===== config.mk =====
export PLATFORM = ihp-sg13g2
export DESIGN_NAME = mig_jtag_tap
export DESIGN_NICKNAME = d
export VERILOG_FILES = /design/src/rtl/mig_jtag_tap.sv
export SDC_FILE = /design/constraint.sdc
export NUM_CORES = 1
export LEC_CHECK = 0
export BUFFER_PORTS_ARGS = -buffer_cell sg13g2_buf_1
export CORE_MARGIN = 20
export CORE_UTILIZATION = 55
export CTS_CLUSTER_DIAMETER = 150
export CTS_CLUSTER_SIZE = 4
export DETAILED_ROUTE_END_ITERATION = 6
export PLACE_DENSITY_LB_ADDON = 0.12
export SYNTH_ARGS = -nofsm -noshare
export SYNTH_HDL_FRONTEND = slang
export SYNTH_SLANG_ARGS = --single-unit

===== constraint.sdc =====
create_clock -name clk -period 3.3 [get_ports clk]
set_input_delay 0.66 -clock clk [delete_from_list [all_inputs] [get_ports clk]]
set_output_delay 0.66 -clock clk [all_outputs]
set_load 0.03 [all_outputs]

===== src/rtl/mig_jtag_tap.sv =====
// JTAG TAP responder: oversamples tck/tms/tdi/trstn in the clk domain and runs the 1149.1 FSM.
// Optional feature macro MIG_JTAG_USER_DR_EN adds the 32-bit user DR selected by IR 0x10.
module mig_jtag_tap #(
  parameter int unsigned IR_WIDTH   = 5,
  parameter logic [31:0] IDCODE_VAL = 32'h1000_563D
) (
  input  logic        clk,
  input  logic        rst,
  input  logic        tck,
  input  logic        tms,
  input  logic        tdi,
  input  logic        trstn,
  output logic        tdo,
  input  logic [31:0] dr_capture_data,
  output logic [31:0] dr_update_data,
  output logic        dr_update_valid,
  output logic [3:0]  tap_state
);

  typedef enum logic [3:0] {
    StExit2Dr = 4'h0, StExit1Dr = 4'h1, StShiftDr = 4'h2, StPauseDr = 4'h3,
    StSelIr   = 4'h4, StUpdDr   = 4'h5, StCapDr   = 4'h6, StSelDr   = 4'h7,
    StExit2Ir = 4'h8, StExit1Ir = 4'h9, StShiftIr = 4'hA, StPauseIr = 4'hB,
    StRti     = 4'hC, StUpdIr   = 4'hD, StCapIr   = 4'hE, StTlr     = 4'hF
  } tap_state_e;

  localparam logic [IR_WIDTH-1:0] IrIdcode = IR_WIDTH'(1);

  logic [2:0] tck_q;
  logic [1:0] tms_q, tdi_q, trstn_q;
  logic       tck_rise, tck_fall, tms_s, tdi_s, trst;

  always_ff @(posedge clk or posedge rst) begin
    if (rst) begin
      tck_q   <= '0;
      tms_q   <= '0;
      tdi_q   <= '0;
      trstn_q <= 2'b11;
    end else begin
      tck_q   <= {tck_q[1:0], tck};
      tms_q   <= {tms_q[0], tms};
      tdi_q   <= {tdi_q[0], tdi};
      trstn_q <= {trstn_q[0], trstn};
    end
  end

  // tck_q[1] is the synchronized level, tck_q[2] the previous sample.
  assign tck_rise = tck_q[1] & ~tck_q[2];
  assign tck_fall = ~tck_q[1] & tck_q[2];
  assign tms_s    = tms_q[1];
  assign tdi_s    = tdi_q[1];
  assign trst     = ~trstn_q[1];

  tap_state_e          state_q, state_d;
  logic [IR_WIDTH-1:0] ir_q, ir_sr_q;
  logic [31:0]         id_sr_q;
  logic                byp_q;
  logic                sel_id, sel_user, dr_lsb;

  assign sel_id    = (ir_q == IrIdcode);
  assign tap_state = state_q;

  always_comb begin
    state_d = state_q;
    case (state_q)
      StTlr:     state_d = tms_s ? StTlr     : StRti;
      StRti:     state_d = tms_s ? StSelDr   : StRti;
      StSelDr:   state_d = tms_s ? StSelIr   : StCapDr;
      StCapDr:   state_d = tms_s ? StExit1Dr : StShiftDr;
      StShiftDr: state_d = tms_s ? StExit1Dr : StShiftDr;
      StExit1Dr: state_d = tms_s ? StUpdDr   : StPauseDr;
      StPauseDr: state_d = tms_s ? StExit2Dr : StPauseDr;
      StExit2Dr: state_d = tms_s ? StUpdDr   : StShiftDr;
      StUpdDr:   state_d = tms_s ? StSelDr   : StRti;
      StSelIr:   state_d = tms_s ? StTlr     : StCapIr;
      StCapIr:   state_d = tms_s ? StExit1Ir : StShiftIr;
      StShiftIr: state_d = tms_s ? StExit1Ir : StShiftIr;
      StExit1Ir: state_d = tms_s ? StUpdIr   : StPauseIr;
      StPauseIr: state_d = tms_s ? StExit2Ir : StPauseIr;
      StExit2Ir: state_d = tms_s ? StUpdIr   : StShiftIr;
      StUpdIr:   state_d = tms_s ? StSelDr   : StRti;
      default:   state_d = StTlr;
    endcase
  end

`ifdef MIG_JTAG_USER_DR_EN
  localparam logic [IR_WIDTH-1:0] IrUser = IR_WIDTH'(5'h10);

  logic [31:0] user_sr_q;

  assign sel_user = (ir_q == IrUser);
  assign dr_lsb   = sel_id ? id_sr_q[0] : (sel_user ? user_sr_q[0] : byp_q);

  // A test reset suppresses any tck edge, so an aborted shift never reaches update.
  always_ff @(posedge clk or posedge rst) begin
    if (rst) begin
      user_sr_q       <= '0;
      dr_update_data  <= '0;
      dr_update_valid <= 1'b0;
    end else begin
      dr_update_valid <= 1'b0;
      if (!trst && sel_user) begin
        if (tck_rise && state_q == StCapDr) begin
          user_sr_q <= dr_capture_data;
        end else if (tck_rise && state_q == StShiftDr) begin
          user_sr_q <= {tdi_s, user_sr_q[31:1]};
        end else if (tck_fall && state_q == StUpdDr) begin
          dr_update_data  <= user_sr_q;
          dr_update_valid <= 1'b1;
        end
      end
    end
  end
`else
  logic unused_capture;

  assign sel_user        = 1'b0;
  assign dr_lsb          = sel_id ? id_sr_q[0] : byp_q;
  assign dr_update_data  = '0;
  assign dr_update_valid = 1'b0;
  assign unused_capture  = ^dr_capture_data;
`endif

  always_ff @(posedge clk or posedge rst) begin
    if (rst) begin
      state_q <= StTlr;
      ir_q    <= IrIdcode;
      ir_sr_q <= '0;
      id_sr_q <= '0;
      byp_q   <= 1'b0;
      tdo     <= 1'b0;
    end else if (trst) begin
      state_q <= StTlr;
      ir_q    <= IrIdcode;
    end else if (tck_rise) begin
      state_q <= state_d;
      if (state_d == StTlr) ir_q <= IrIdcode;
      case (state_q)
        StCapIr:   ir_sr_q <= IrIdcode;  // capture pattern 0..01
        StShiftIr: ir_sr_q <= {tdi_s, ir_sr_q[IR_WIDTH-1:1]};
        StCapDr: begin
          if (sel_id)         id_sr_q <= IDCODE_VAL;
          else if (!sel_user) byp_q   <= 1'b0;
        end
        StShiftDr: begin
          if (sel_id)         id_sr_q <= {tdi_s, id_sr_q[31:1]};
          else if (!sel_user) byp_q   <= tdi_s;
        end
        default: ;
      endcase
    end else if (tck_fall) begin
      if (state_q == StUpdIr) ir_q <= ir_sr_q;
      if (state_q == StShiftIr)      tdo <= ir_sr_q[0];
      else if (state_q == StShiftDr) tdo <= dr_lsb;
      else                           tdo <= 1'b0;
    end
  end

endmodule


**After elaboration in Yosys (flattened, before gate mapping)**

Index checks and enable logic that the tools add are counted.

- Bits in registers: 57
- Input bits: 38
- Output and inout port bits: 38
- Logic and storage cells: 81

- Eq/ne operators: 25
- Muxes and demuxes: 30
- Bitwise gates (word level): 5
- Reduce and logical (&&, ||, !) cells: 11

Operator list:

| cell | count |
|---|---|
| $mux 32 | 2 |
| $pmux 32 s2 | 1 |
| $pmux 4 s12 | 1 |
| $eq 4x4->1 const B | 9 |
| $mux 5 | 5 |
| $eq 4x3->1 const B | 4 |
| $mux 2 | 6 |
| $mux 3 | 4 |
| $mux 4 | 3 |
| $pmux 5 s2 | 1 |
| $reduce_and 5->1 | 2 |
| $reduce_and 3->1 | 3 |
| $eq 4x2->1 const B | 2 |
| $ne 2x2->1 const B | 4 |
| $mux 1 | 6 |
| $ne 3x1->1 const B | 2 |
| $eq 5x1->1 const B | 1 |
| $eq 4x1->1 const B | 1 |
| $logic_not 4->1 | 1 |
| $reduce_bool 2->1 | 2 |
| $reduce_or 2->1 | 2 |
| $ne 3x2->1 const B | 1 |
| $not 1->1 | 3 |
| $reduce_or 3->1 | 1 |
| 3 further kinds | 4 |

**Longest topological paths before layout**

Gate-level depths: netlist of run 1.

- Depth in word-level cells: 7
- Gate-level depth with buffers: 7
- Gate-level depth less buffers: 4

**Least setup slack after synthesis of run 1**

No wires, ideal clock.

- Path type: register -> output
- Start: register state_q[3], in the netlist tap_state[3]
- End: output tap_state[3]
- Data arrival time: 0.489 ns
- Data required time: 2.640 ns
- Slack: 2.151 ns
- Stages on the path, launching flop included: 3
- Path buffers: 1
- Cell sequence: dfrbpq_1 -> buf_1 -> inv_1

RTL lines:

| what | RTL line | source |
|---|---|---|
| start: declaration | 54 | `tap_state_e state_q, state_d;` |
| start signal: assignment | 126 | `state_q <= StTlr;` |
| start signal: assignment | 133 | `state_q <= StTlr;` |
| start signal: assignment | 136 | `state_q <= state_d;` |
| end: declaration | 17 | `output logic [3:0] tap_state` |

No word-level cell between the ends.

**Final worst setup path of run 1**

- Start: register ir_q[2]
- End: register id_sr_q[25]

- Longest elaborated chain between the ends: 3
- Elaborated cells between the ends (all ways): 4
- Those cells by class: eq/ne (3); reduce/logical (1)

RTL lines:

| what | RTL line | source |
|---|---|---|
| start: declaration | 55 | `logic [IR_WIDTH-1:0] ir_q, ir_sr_q;` |
| start signal: assignment | 127 | `ir_q <= IrIdcode;` |
| start signal: assignment | 134 | `ir_q <= IrIdcode;` |
| start signal: assignment | 137 | `if (state_d == StTlr) ir_q <= IrIdcode;` |
| $eq 5x1->1 (*) | 60 | `assign sel_id = (ir_q == IrIdcode);` |
| $ne 2x2->1 (no line) | n/a |  |
| $reduce_and 5->1 (no line) (*) | n/a |  |
| end signal: assignment | 146 | `if (sel_id) id_sr_q <= {tdi_s, id_sr_q[31:1]};` |
| end: declaration | 56 | `logic [31:0] id_sr_q;` |

Every way passes the cells marked *; elsewhere a longest branch is shown, timed or not.
A chain may end at the register's enable or synchronous reset.

==> summary.txt, run 1 <==
Die
  • Ports: 76
  • Tapcells: 0
  • Height of the chip: 134 microns
  • Area of the core: 8490 sq um
  • Die Footprint: 18000 sq um
  • Num rows: 24
  • Starting density of the core: 0.574
  • Horiz. Die Dim: 134 microns

Clock network
  • Hold Buf Count CTS: 0
  • Htree depth: 4
  • CTS root buffer: buf_4
  • Clk slew on worst S/H paths: 0.03 ns
  • CTS Buf Count: 17
  • Post-CTS Resized: 0
  • Clock net sink count: 57
  • Clk buf depth: 2
  • Post-CTS Setup Inserts: 0
  • TritonCTS clock tree: built
  • Worst-Skew Late Latency: 0.33 ns

Detailed routing
  • Metal2 wire length: 3290 microns
  • DRT Wirelength: 6630 microns
  • WL/cell: 22.6 microns
  • Initial DRC Count: 62
  • Metal3 wire len: 3270 microns
  • Post-route antenna net violation count: 0
  • Metal4 WL post-DR: 69 microns
  • Via density: 5.44
  • DRC Markers: 0
  • Total number of vias: 1593
  • Pre-antenna DRT Iters: 4

Finish
  • Commonest cells after routing, fill and taps aside: dfrbpq_1 (57), mux2_1 (38), tielo (33), buf_1 (33), and2_1 (26)
  • Filler cells: 396
  • Utilization after layout: 0.634
  • # diodes: 0
  • Finished Layout Cells: 293
  • Layout Nets: 326
  • Area grow syn2layout: 10.4%
  • Leading cell type in the layout, fill and taps excluded: dfrbpq_1
  • Share of layout cells above drive strength 1: 0.0785

Placed design
  • Detail Placement HPWL: 4980 microns
  • Routability cong.: 0.527
  • DP Worst Slack: 1.62 ns
  • Cell Count Post-Placement: 269
  • PortBufs: 10

Timing
  • Final period util: 0.491
  • FMAX: 617 MHz
  • Fin. Hold Viols: 0
  • Final Max Slew Viols: 0
  • Final Critical Period: 1.62 ns
  • # setup viols final: 0
  • Pins over their fanout limit: 1
  • Slew @ Worst Pin: 0.446 ns
  • Fin Clk Skew: 0.00213 ns
  • Setup TNS: 0 ns
  • RSZ-0062 raised after global routing: no
  • Max-Slew Margin vs Limit: 0.822
  • Post-route setup slack: 1.68 ns

Synth
  • Post-synthesis compound-gate area fraction: 0.0409
  • Main combinational cell family by area after synthesis: simple AND/OR/NAND/NOR gates
  • Yosys warns: 1
  • Multiplexer share of the synthesized area: 0.141
  • Sequential fraction of the synthesis area: 0.573
  • Seq cells post-synth: 57
  • Syn Area/Cell: 19.7 sq um
  • Synth unique cells: 29
  • Cell Area, Synth: 4880 sq um
  • Simple-Gate Fraction of Synth Area: 0.149
  • Synth Instances: 248
  • XOR/XNOR Fraction of Synth Area: 0

Power and ir drop
  • Final Power: 1.58 mW
  • Worst vdd ir: 7.03 mV
  • Pwr/cell area: 294 nW/um^2
  • Lkg Pwr: 229 nW

Worst setup path
  • CP cell instances: nor4_2 > and2_1 > nand4_1 > buf_1 > buf_1 > mux2_1
  • CP Class: reg2reg
  • Crit end category: flip-flop
  • Slowest cell delay on critical path: 0.34 ns
  • Critical path arrival: 1.83 ns
  • Crit path max-delay cell type: nand4_1
  • CP max FO: 8
  • Most frequent CP cell: buf_1
  • Crit path required time: 3.51 ns
  • Startpoint types: flip-flop

Global route
  • GRT Residual Overflow: 0
  • Initial antenna violation count: 0
  • Vias in the first global route: 1770
  • Largest net degree at the start of global routing: 17
  • Tot GR Track Use: 0.0567
  • First-pass GRT wire length: 10700 microns

Outcome
  • Status: finished, violations left
  • Violated checks: max-fanout violations

Flow run
  • Max Cap Viol: 0

Min path
  • Hold Path Class: reg2reg
## state kept, by name (all words and copies together) (netlist names)
register	flops
byp_q	1
id_sr_q	32
ir_q	5
ir_sr_q	5
tap_state	4
tck_q	3
tdi_q	2
tdo	1
tms_q	2
trstn_q	2
## cell usage after synthesis
cell type,count,area [sq um]
and3_1,1,12.7
buf_4,1,14.5
nor3_2,1,16.3
tielo,1,7.26
a22oi_1,2,21.7
inv_2,1,7.26
inv_1,11,59.9
a221oi_1,2,29.0
o21ai_1,12,109
nand4_1,3,32.7
nand3b_1,2,25.4
nor2b_2,2,25.4
mux2_1,38,689
nor2b_1,3,27.2
dfrbpq_1,57,2790
a21o_1,1,12.7
buf_2,1,9.07
or2_1,1,9.07
and2_1,26,236
buf_8,4,94.3
nand2b_1,15,136
nor4_2,2,43.5
nand3_1,4,36.3
nor3_1,3,27.2
nand2_1,5,36.3
nor2_1,7,50.8
nor4_1,1,10.9
buf_1,38,276
a21oi_1,3,27.2
## path summary, 6_finish.rpt
check                                          endpoint                 start  depth (start not counted)  slack (ns)
worst min register to register     trstn_q[1]$_DFF_PP1_  trstn_q[0]$_DFF_PP1_                          0        0.19
worst max register to register  id_sr_q[25]$_DFFE_PP0P_   ir_q[2]$_DFFE_PP0P_                          6        1.68
worst max-delay path            id_sr_q[25]$_DFFE_PP0P_   ir_q[2]$_DFFE_PP0P_                          6        1.68
worst min-delay path               trstn_q[1]$_DFF_PP1_  trstn_q[0]$_DFF_PP1_                          0        0.19
min in group asynchronous            tms_q[0]$_DFF_PP0_                   rst                          2        0.56
max in group asynchronous       id_sr_q[13]$_DFFE_PP0P_                   rst                          5        1.99
## cells by family after synthesis
logic type	count (synthesis)
AND/OR/NAND/NOR	76
multiplexers	38
other	1
flip-flops	57
buffers and inverters	56
AO/OA/AOI/OAI	20
## stage by stage
stage	hold slack [ns]	instance area [sq um]
4_1_cts	0.194	5380
5_1_grt	0.197	5380
6_report	0.193	5380
3_5_place_dp	0.186	4950
3_3_place_gp	0.184	4950
2_1_floorplan	0.184	5110
## area by class of cell
cell class / count / area [sq um] / area share
clock buffers: 17 / 392 / 0.0728
clock inverters: 7 / 38.1 / 0.00708
inverters: 12 / 67.1 / 0.0125
multi-input cells: 134 / 1610 / 0.300
flip-flops and latches: 57 / 2790 / 0.519
tie cells: 33 / 240 / 0.0445
repair buffers: 33 / 240 / 0.0445
## power by group
group	internal [mW]	total, mW	switching [mW]
sequential	0.947	0.952	0.00568
clock	0.370	0.566	0.196
combinational	0.0149	0.0624	0.0475
total	1.33	1.58	0.249
## routing by layer
metal / GRT usage / part of all wire
Metal2: 0.134 / 0.50
Metal4: 0 / 0.010
Metal5: 0 / 0
Metal3: 0.0973 / 0.49
## worst max-delay path, delay by kind of cell (launching register included)
family / cells / cell delay (ns)
and+or+nand+nor: 3 / 0.68
muxes: 1 / 0.18
buffers and inverters: 2 / 0.45
DFF: 1 / 0.19
(Power assumes the default switching activity.)
==> inputs of run 2 (changes only) <==
CORE_UTILIZATION = 53   (was 55)
clock period = 1.6 ns   (was 3.3 ns; I/O delays follow)
==> summary.txt, run 2 (synthesis gave the netlist of run 1 again) <==
Die
  • Num rows: 24 (unchanged)
  • Starting density of the core: 0.563 (-0.0115)
  • Area of the core: 8670 sq um (+2.1%)
  • Horiz. Die Dim: 136 microns (+1.3%)
  • Ports: 76 (unchanged)
  • Height of the chip: 136 microns (+1.3%)
  • Die Footprint: 18500 sq um (+2.6%)
  • Tapcells: 0 (unchanged)

Worst setup path
  • Slowest cell delay on critical path: 0.21 ns (-0.13 ns)
  • Crit end category: flip-flop
  • CP Class: reg2reg
  • CP max FO: 8 (unchanged)
  • Critical path arrival: 1.52 ns (-0.31 ns)
  • Crit path max-delay cell type: nor4_2
  • Crit path required time: 1.81 ns (-1.70 ns)
  • CP cell instances: nor4_2 > and2_1 > nand4_1 > buf_1 > buf_1 > mux2_1
  • Startpoint types: flip-flop
  • Most frequent CP cell: buf_1

Detailed routing
  • Metal3 wire len: 3280 microns (+0.28%)
  • Post-route antenna net violation count: 0 (unchanged)
  • Metal2 wire length: 3190 microns (-3.1%)
  • WL/cell: 21.9 microns (-3.3%)
  • Metal4 WL post-DR: 51 microns (-26%)
  • Pre-antenna DRT Iters: 4 (unchanged)
  • Initial DRC Count: 88 (+42%)
  • DRC Markers: 0 (unchanged)
  • Via density: 5.37 (-1.3%)
  • Total number of vias: 1599 (+0.38%)
  • DRT Wirelength: 6520 microns (-1.7%)

Power and ir drop
  • Pwr/cell area: 601 nW/um^2 (+100%)
  • Clock power share: 0.358 (about the same)
  • Lkg Pwr: 232 nW (+1.5%)
  • Worst vdd ir: 4.17 mV (-41%)
  • Sequential share of power: 0.602 (about the same)
  • Final Power: 3.26 mW (+110%)
  • P_sw: 511 uW (+110%)
  • Comb power frac: 0.040 (about the same)
  • Int Pwr: 2.75 mW (+110%)
  • Switch share: 0.157 (-0.000519)

Flow run
  • Max Cap Viol: 0 (unchanged)

Clock network
  • TritonCTS clock tree: built
  • Clk slew on worst S/H paths: 0.03 ns (about the same)
  • Clock net sink count: 57 (unchanged)
  • Hold Buf Count CTS: 0 (unchanged)
  • Post-CTS Setup Inserts: 0 (unchanged)
  • Htree depth: 4 (unchanged)
  • Clk buf depth: 2 (unchanged)
  • CTS Buf Count: 17 (unchanged)
  • Post-CTS Resized: 0 (unchanged)
  • Worst-Skew Late Latency: 0.33 ns (about the same)
  • CTS root buffer: buf_4

Timing
  • Slew @ Worst Pin: 0.407 ns (-0.0386 ns)
  • Fin. Hold Viols: 0 (unchanged)
  • Max-Slew Margin vs Limit: 0.837 (+0.0154)
  • Fin Clk Skew: 0.00351 ns (+0.00138 ns)
  • Setup TNS: 0 ns (unchanged)
  • Final Max Slew Viols: 0 (unchanged)
  • Pins over their fanout limit: 1 (unchanged)
  • Final Critical Period: 1.31 ns (-0.310 ns)
  • Final period util: 0.819 (+0.328)
  • Post-route setup slack: 0.289 ns (-1.39 ns)
  • FMAX: 763 MHz (+24%)
  • # setup viols final: 0 (unchanged)
  • RSZ-0062 raised after global routing: no

Global route
  • Largest net degree at the start of global routing: 17 (unchanged)
  • Vias in the first global route: 1808 (+2.1%)
  • Tot GR Track Use: 0.0555 (-0.00118)
  • GRT Residual Overflow: 0 (unchanged)
  • Initial antenna violation count: 0 (unchanged)
  • First-pass GRT wire length: 10800 microns (+0.80%)

Finish
  • Largest register FFs: 32 (unchanged)
  • Top reg by flops: id_sr_q
  • Utilization after layout: 0.626 (-0.00835)
  • Area grow syn2layout: 11.2%
  • Filler cells: 430 (+8.6%)
  • # diodes: 0 (unchanged)
  • Biggest regs: id_sr_q (32), ir_q (5), ir_sr_q (5)
  • Share of layout cells above drive strength 1: 0.0805 (+0.00204)
  • Leading cell type in the layout, fill and taps excluded: dfrbpq_1
  • Final cell area excluding filler cells: 5420 sq um (+0.71%)
  • Commonest cells after routing, fill and taps aside: dfrbpq_1 (57), mux2_1 (38), buf_1 (37), tielo (33), and2_1 (26)
  • Layout Nets: 331 (+1.5%)

Placed design
  • Detail Placement HPWL: 4860 microns (-2.4%)
  • PortBufs: 10 (unchanged)
  • Placed inst area: 4990 sq um (+0.77%)
  • Routability cong.: 0.522 (-0.89%)
  • DP Worst Slack: 0.295 ns (-1.32 ns)

Outcome
  • Status: finished, violations left
  • Violated checks: max-fanout violations

Min path
  • Hold Path Class: in2reg
-- run 2: cell count changes in the layout (fill, tap and decap cells not counted), sizes merged --
| cell | previous run | this run |
|---|---|---|
| buf | 50 | 55 |
-- run 2: area by class of cell --
type / count / area, sq um / share of cell area
flip-flops and latches: 57 / 2790 / 0.515
clock buffers: 17 / 392 / 0.0723
multi-input cells: 134 / 1610 / 0.298
repair buffers: 38 / 278 / 0.0512
clock inverters: 7 / 38.1 / 0.00703
inverters: 12 / 67.1 / 0.0124
tie cells: 33 / 240 / 0.0442
-- run 2: power by group through the flow --
stage | Clock, mW | Sequential (mW) | Combinational [mW]
detailed placement | 0 | 1.98 | 0.128
finish | 1.17 | 1.96 | 0.131
CTS | 1.19 | 1.96 | 0.127
global route | 1.25 | 1.96 | 0.145
global placement | 0 | 1.98 | 0.126
floorplan | 0 | 1.98 | 0.123
-- run 2: worst paths after layout --
| kind | start | end | slack [ns] | cells past startpoint |
|---|---|---|---|---|
| max in group asynchronous | rst | id_sr_q[12]$_DFFE_PP0P_ | 0.87 | 4 |
| hold / removal | tck | tck_q[0]$_DFF_PP0_ | 0.07 | 1 |
| setup / recovery | ir_q[2]$_DFFE_PP0P_ | id_sr_q[31]$_DFFE_PP0P_ | 0.29 | 6 |
| hold reg to reg | tck_q[0]$_DFF_PP0_ | tck_q[1]$_DFF_PP0_ | 0.19 | 0 |
| min in group asynchronous | rst | id_sr_q[27]$_DFFE_PP0P_ | 0.30 | 2 |
| setup reg to reg | ir_q[2]$_DFFE_PP0P_ | id_sr_q[31]$_DFFE_PP0P_ | 0.29 | 6 |
-- run 2: worst max-delay path: cells and delay by family (launching register included) --
family,cells,cell delay [ns]
buffers and inverters,2,0.38
DFF,1,0.19
muxes,1,0.18
and+or+nand+nor,3,0.46
-- run 2: metrics by stage --
step	std cells	hold WS, ns
2_1_floorplan	280	0.184
3_3_place_gp	274	0.184
3_5_place_dp	274	0.184
4_1_cts	298	0.0584
5_1_grt	298	0.0407
6_report	298	0.0716
-- run 2: per-layer routing --
layer	track usage	vias up	part of all wire
Metal2	0.132	684	0.49
Metal1	-	903	-
Metal3	0.0941	12	0.50
Metal4	0	0	0.0078
Metal5	0	-	0
